File: src/rtl/rdcla_pipe_ctrl.sv
// Pipeline sequencer and 2-requester round-robin arbiter for the 8-bit RDCLA adder.
// Optional performance counters are built only when RDCLA_PERF_CNT_EN is defined.
module rdcla_pipe_ctrl #(
  parameter int STAGES = 4,
  parameter int CNT_W  = 16
) (
  input  logic              clk,
  input  logic              reset,
  input  logic [1:0]        req,
  output logic [1:0]        gnt,
  output logic              sel,
  input  logic              flush,
  output logic [STAGES-1:0] en,
  output logic              out_valid,
  output logic              out_id,
  input  logic              out_ready,
  output logic [1:0]        resp,
  output logic              busy,
  output logic [CNT_W-1:0]  ops_cnt,
  output logic [CNT_W-1:0]  stall_cnt
);

  generate
    if (STAGES < 2 || STAGES > 8) begin : g_bad_stages
      $error("rdcla_pipe_ctrl: STAGES must be in 2..8");
    end
  endgenerate

  logic [STAGES-1:0] r_v;
  logic [STAGES-1:0] r_id;
  logic              r_rr;

  logic [STAGES-1:0] w_adv;
  logic [STAGES-1:0] w_ld_v;
  logic [STAGES-1:0] w_ld_id;
  logic              w_take;
  logic              w_any;
  logic              w_winner;
  logic              w_accept;

  // A stage may advance when it is empty or its successor advances, so bubbles collapse.
  always_comb begin
    w_adv = '0;
    w_adv[STAGES-1] = ~r_v[STAGES-1] | out_ready;
    for (int k = STAGES - 2; k >= 0; k--) begin
      w_adv[k] = ~r_v[k] | w_adv[k+1];
    end
  end

  // Arbitration: a lone requester wins outright, a tie goes to the rr pointer.
  always_comb begin
    w_winner = 1'b0;
    case (req)
      2'b01:   w_winner = 1'b0;
      2'b10:   w_winner = 1'b1;
      2'b11:   w_winner = r_rr;
      default: w_winner = 1'b0;
    endcase
  end

  assign w_take = reset & ~flush & w_adv[0];
  assign w_any  = w_take & (|req);
  assign gnt    = w_any ? (w_winner ? 2'b10 : 2'b01) : 2'b00;
  assign sel    = w_any & w_winner;

  assign w_ld_v[0]  = w_any;
  assign w_ld_id[0] = sel;

  genvar gi;
  generate
    for (gi = 1; gi < STAGES; gi++) begin : g_shift
      assign w_ld_v[gi]  = r_v[gi-1];
      assign w_ld_id[gi] = r_id[gi-1];
    end
  endgenerate

  always_ff @(posedge clk or negedge reset) begin
    if (!reset) begin
      r_v  <= '0;
      r_id <= '0;
      r_rr <= 1'b0;
    end else begin
      if (flush) begin
        r_v  <= '0;
        r_id <= w_ld_id;
      end else begin
        for (int k = 0; k < STAGES; k++) begin
          if (w_adv[k]) begin
            r_v[k]  <= w_ld_v[k];
            r_id[k] <= w_ld_id[k];
          end
        end
      end
      if (w_any) begin
        r_rr <= ~w_winner;
      end
    end
  end

  // Flush loads every register so stale datapath state is overwritten along with the valids.
  assign en = !reset ? '0 : (flush ? '1 : w_adv);

  assign out_valid = r_v[STAGES-1];
  assign out_id    = r_id[STAGES-1];
  assign w_accept  = out_valid & out_ready & ~flush;
  assign resp      = {w_accept & out_id, w_accept & ~out_id};
  assign busy      = |r_v;

`ifdef RDCLA_PERF_CNT_EN
  logic [CNT_W-1:0] r_ops_cnt;
  logic [CNT_W-1:0] r_stall_cnt;

  always_ff @(posedge clk or negedge reset) begin
    if (!reset) begin
      r_ops_cnt   <= '0;
      r_stall_cnt <= '0;
    end else begin
      if (w_accept && (r_ops_cnt != {CNT_W{1'b1}})) begin
        r_ops_cnt <= r_ops_cnt + 1'b1;
      end
      if (out_valid && !out_ready && (r_stall_cnt != {CNT_W{1'b1}})) begin
        r_stall_cnt <= r_stall_cnt + 1'b1;
      end
    end
  end

  assign ops_cnt   = r_ops_cnt;
  assign stall_cnt = r_stall_cnt;
`else
  assign ops_cnt   = '0;
  assign stall_cnt = '0;
`endif

endmodule

File: config.mk
export PLATFORM = asap7
export DESIGN_NAME = rdcla_pipe_ctrl
export DESIGN_NICKNAME = d
export VERILOG_FILES = /design/src/rtl/rdcla_pipe_ctrl.sv
export SDC_FILE = /design/constraint.sdc
export NUM_CORES = 1
export LEC_CHECK = 0
export ABC_AREA = 1
export BUFFER_PORTS_ARGS = -buffer_cell BUFx4_ASAP7_75t_R
export CAP_MARGIN = 10
export CORE_MARGIN = 2.5
export CORE_UTILIZATION = 40
export CORNER = BC
export CTS_CLUSTER_SIZE = 25
export DETAILED_ROUTE_END_ITERATION = 8
export GPL_TIMING_DRIVEN = 0
export PLACE_DENSITY_LB_ADDON = 0.25
export SLEW_MARGIN = 25
export SYNTH_ARGS = -nofsm -noshare
export SYNTH_HDL_FRONTEND = slang
export SYNTH_SLANG_ARGS = --single-unit
File: constraint.sdc
# times in ps, capacitances in fF
create_clock -name clk -period 428 [get_ports clk]
set_clock_uncertainty 5 [all_clocks]
set_input_delay 64.2 -clock clk [delete_from_list [all_inputs] [get_ports clk]]
set_output_delay 64.2 -clock clk [all_outputs]
set_load 0.5 [all_outputs]
==> metrics.md <==
| Metric | Value |
|---|---|
| Maximum vdd ir drop | 1.46 mV |
| Worst endpoint data arrival time | 181 ps |
| Filler cell count | 155 |
| Slew Limit Fails | 0 |
| Ratio of routed vias to standard cells | 4.26 |
| Sequential power share | 0.329 |
| Sequential element share of the synthesized area | 0.317 |
| Synthesized area divided by synthesized cell count | 0.112 µm² |
| Crit-path slowest cell | BUFx4_ASAP7_75t_R |
| Leakage power figure | 8.16 nW |
| Worst skew pair latency | 29 ps |
| Share of post-route cells with drive strength above 1 | 0.436 |
| Num Clock Sinks | 9 |
| Global placement routability congestion | 0.463 |
| Highest net fanout along the worst path | 13 |
| Wire length reported by the detailed router | 277 µm |
| Fin crit period | 250 ps |
| Post-DP HPWL | 261 µm |
| Number of instances resized during post-cts repair | 0 |
| Post-route total power | 0.0702 mW |
| Leading cell types in the layout, fill and taps excluded | 37 x BUFx2_ASAP7_75t_R, 32 x TIELOx1_ASAP7_75t_R, 17 x BUFx4_ASAP7_75t_R |
| Per-cell routed wire length | 1.44 µm |
| Maximum single-stage delay on the critical path | 23 ps |
| Area growth syn-to-layout | 44.4% |
| Worst slew slack as a fraction of its limit | 0.897 |
| CTS Buf Count | 3 |
| Initial cell density of the core | 0.432 |
| Antenna diode count | 0 |
| Library cells used by synthesis | 18 |
| Crit path from | reset |
| Detailed-route via count | 818 |
| Std cell rows | 18 |
| Measured slew at the worst slew-check pin | 33.1 ps |
| Synth warn | 1 |
| Fraction of the core area covered by cells at the end of the flow | 0.624 |
| Floorplan die height | 10.2 µm |
| GRT Residual Overflow | 0 |
| DRC violation count after routing | 0 |
| Max Root-Sink Buffers | 2 |
| Clk root buf | BUFx2_ASAP7_75t_R |
| Outcome | finished clean |
| Fin. Hold Viols | 0 |
| Total negative slack for setup checks | 0 ps |
| Max Cap Viol | 0 |
| I/O pin total | 50 |
| Final-report setup violation count | 0 |
| Switching Power | 0.0235 mW |
| Critical path buffer and inverter count | 3 |
| Post-synth design cell area | 10.8 µm² |
| Unrepaired setup endpoints after global routing | no |
| Top cell type's share of synthesized area | 0.317 |
| Clk pin slew, worst setup/hold paths | 14 ps |
| Cell class contributing the biggest share of worst-path delay | simple AND/OR/NAND/NOR gates |
| Number of nets still failing antenna checks after routing | 0 |
| Internal power consumption | 0.0467 mW |
| Class of the tightest hold or removal check | in2async |
| Ratio of total power to cell area | 4510 nW/µm² |
| Number of hold-repair buffers added at the cts stage | 0 |
| Die area | 104 µm² |
| Startpoint kind of the worst setup timing path | input port |
| DRT Pass-1 Iters | 1 |
| Combinational share of power | 0.334 |
| Critical path start-end classification | in2out |
| Clock Power Share | 0.337 |
| Number of global-route vias before repair | 746 |
| Cells traversed along the worst timing path | BUFx4 -> NAND2x1 -> NOR2x2 -> NAND2x1 -> NOR2x1 -> BUFx2 -> BUFx4 |
| Maximum number of pins on one net before global-route repair | 14 |
| Count of H-tree levels built during CTS | 1 |
| Count of port buffers added during placement | 17 |
| Period Utilization, post-route | 0.584 |
| TritonCTS clock tree | built |
| Worst r2r src | r_v[3] |
| Upper clock frequency limit | 4000 MHz |
| Dominant cells by area after synthesis | DFFASRHQNx1_ASAP7_75t_R 32%, BUFx2_ASAP7_75t_R 22%, OAI21x1_ASAP7_75t_R 6.5%, NOR2x1_ASAP7_75t_R 5.7%, NOR2x2_ASAP7_75t_R 5.4% |
| Core outline area | 24.9 µm² |
| Post-synthesis instance total | 96 |
| Horiz. Die Dim | 10.2 µm |
| Count of nets after finishing | 163 |
| Critical path data required time | 359 ps |
| Switching part of the total | 0.335 |
| Number of setup buffers added after CTS | 0 |
| Synth Register Bits | 9 |
| Wire length of the first global-routing pass | 403 µm |
| Cell type with the highest aggregate area in the netlist | DFFASRHQNx1_ASAP7_75t_R |
| Crit path capture type | primary output |
| Most common cell after layout, fill and taps aside | BUFx2_ASAP7_75t_R |
| Violation count after the first detailed-routing iteration | 0 |
| Global-route total usage across every layer | 0.0318 |
flip-flops by register name, summed over array words and instances (netlist names):
register,cells
r_id,4
r_rr,1
r_v,4
power by group through the flow:
stage               clock network, mW  logic, mW  registers [mW]
floorplan                           0     0.0157          0.0235
global placement                    0     0.0227          0.0236
detailed placement                  0     0.0228          0.0236
CTS                            0.0240     0.0228          0.0231
global route                   0.0249     0.0253          0.0232
finish                         0.0236     0.0234          0.0231
metrics by stage:
| stage | hold WS [ps] | std cells | worst slack, ps | instance area (µm²) |
|---|---|---|---|---|
| floorplan | 31.8 | 135 | 227 | 12.5 |
| global placement | 33.1 | 188 | 179 | 15.3 |
| detailed placement | 33.8 | 188 | 178 | 15.3 |
| CTS | 29.9 | 192 | 178 | 15.6 |
| global route | 29.3 | 192 | 172 | 15.6 |
| finish | 29.0 | 192 | 178 | 15.6 |
cell usage after synthesis:
| master | instances |
|---|---|
| AND2x4_ASAP7_75t_R | 1 |
| TIEHIx1_ASAP7_75t_R | 1 |
| AND4x2_ASAP7_75t_R | 2 |
| OR4x1_ASAP7_75t_R | 1 |
| NOR2x2_ASAP7_75t_R | 4 |
| DFFASRHQNx1_ASAP7_75t_R | 9 |
| INVx1_ASAP7_75t_R | 12 |
| INVx4_ASAP7_75t_R | 1 |
| TIELOx1_ASAP7_75t_R | 1 |
| OAI21x1_ASAP7_75t_R | 6 |
| NAND3x1_ASAP7_75t_R | 2 |
| AO21x1_ASAP7_75t_R | 6 |
| BUFx2_ASAP7_75t_R | 33 |
| NAND2x2_ASAP7_75t_R | 3 |
| NOR2x1_ASAP7_75t_R | 7 |
| NAND2x1_ASAP7_75t_R | 4 |
| INVx3_ASAP7_75t_R | 1 |
| AND2x2_ASAP7_75t_R | 2 |
worst register-to-register path, delay by kind of cell, from the launching register on:
kind            cells  stage delay, ps
compound gates      1              10
flops               1              49
simple gates        3              57
buf+inv             1              10
kinds of logic (layout without fill, tap and decap cells):
group,Yosys count,after routing,synth area share
compound gates,12,12,0.114
simple gates,26,26,0.275
buf+inv,47,68,0.287
other cells,2,41,0.00812
flops,9,9,0.317
final cells by class:
cell class | count | area, µm² | share of cell area
repair buffers | 17 | 1.74 | 0.112
plain buffers | 33 | 2.41 | 0.155
multi-input cells | 38 | 4.18 | 0.269
tie cells | 41 | 1.79 | 0.115
clock buffers | 4 | 0.292 | 0.0187
flip-flops and latches | 9 | 3.41 | 0.219
well taps | 36 | 1.05 | 0.0675
inverters | 14 | 0.685 | 0.0440
layer usage:
layer	vias up	wire [µm]	GRT usage
M1	337	-	-
M7	-	0	0
M4	26	42	0.0287
M3	58	112	0.0589
M6	0	0	0
M5	0	31	0.0169
M2	397	91	0.0532
final timing paths:
check                      endpoint  slack (ps)  depth (start not counted)
setup / recovery             gnt[1]         178                          7
hold / removal                 r_rr          29                          1
setup reg to reg             r_v[1]         292                          5
hold reg to reg             r_id[1]          34                          1
max in group asynchronous   r_id[1]         375                          1
min in group clk            r_id[1]          34                          1
No activity file was read; power rests on OpenSTA's default activity.
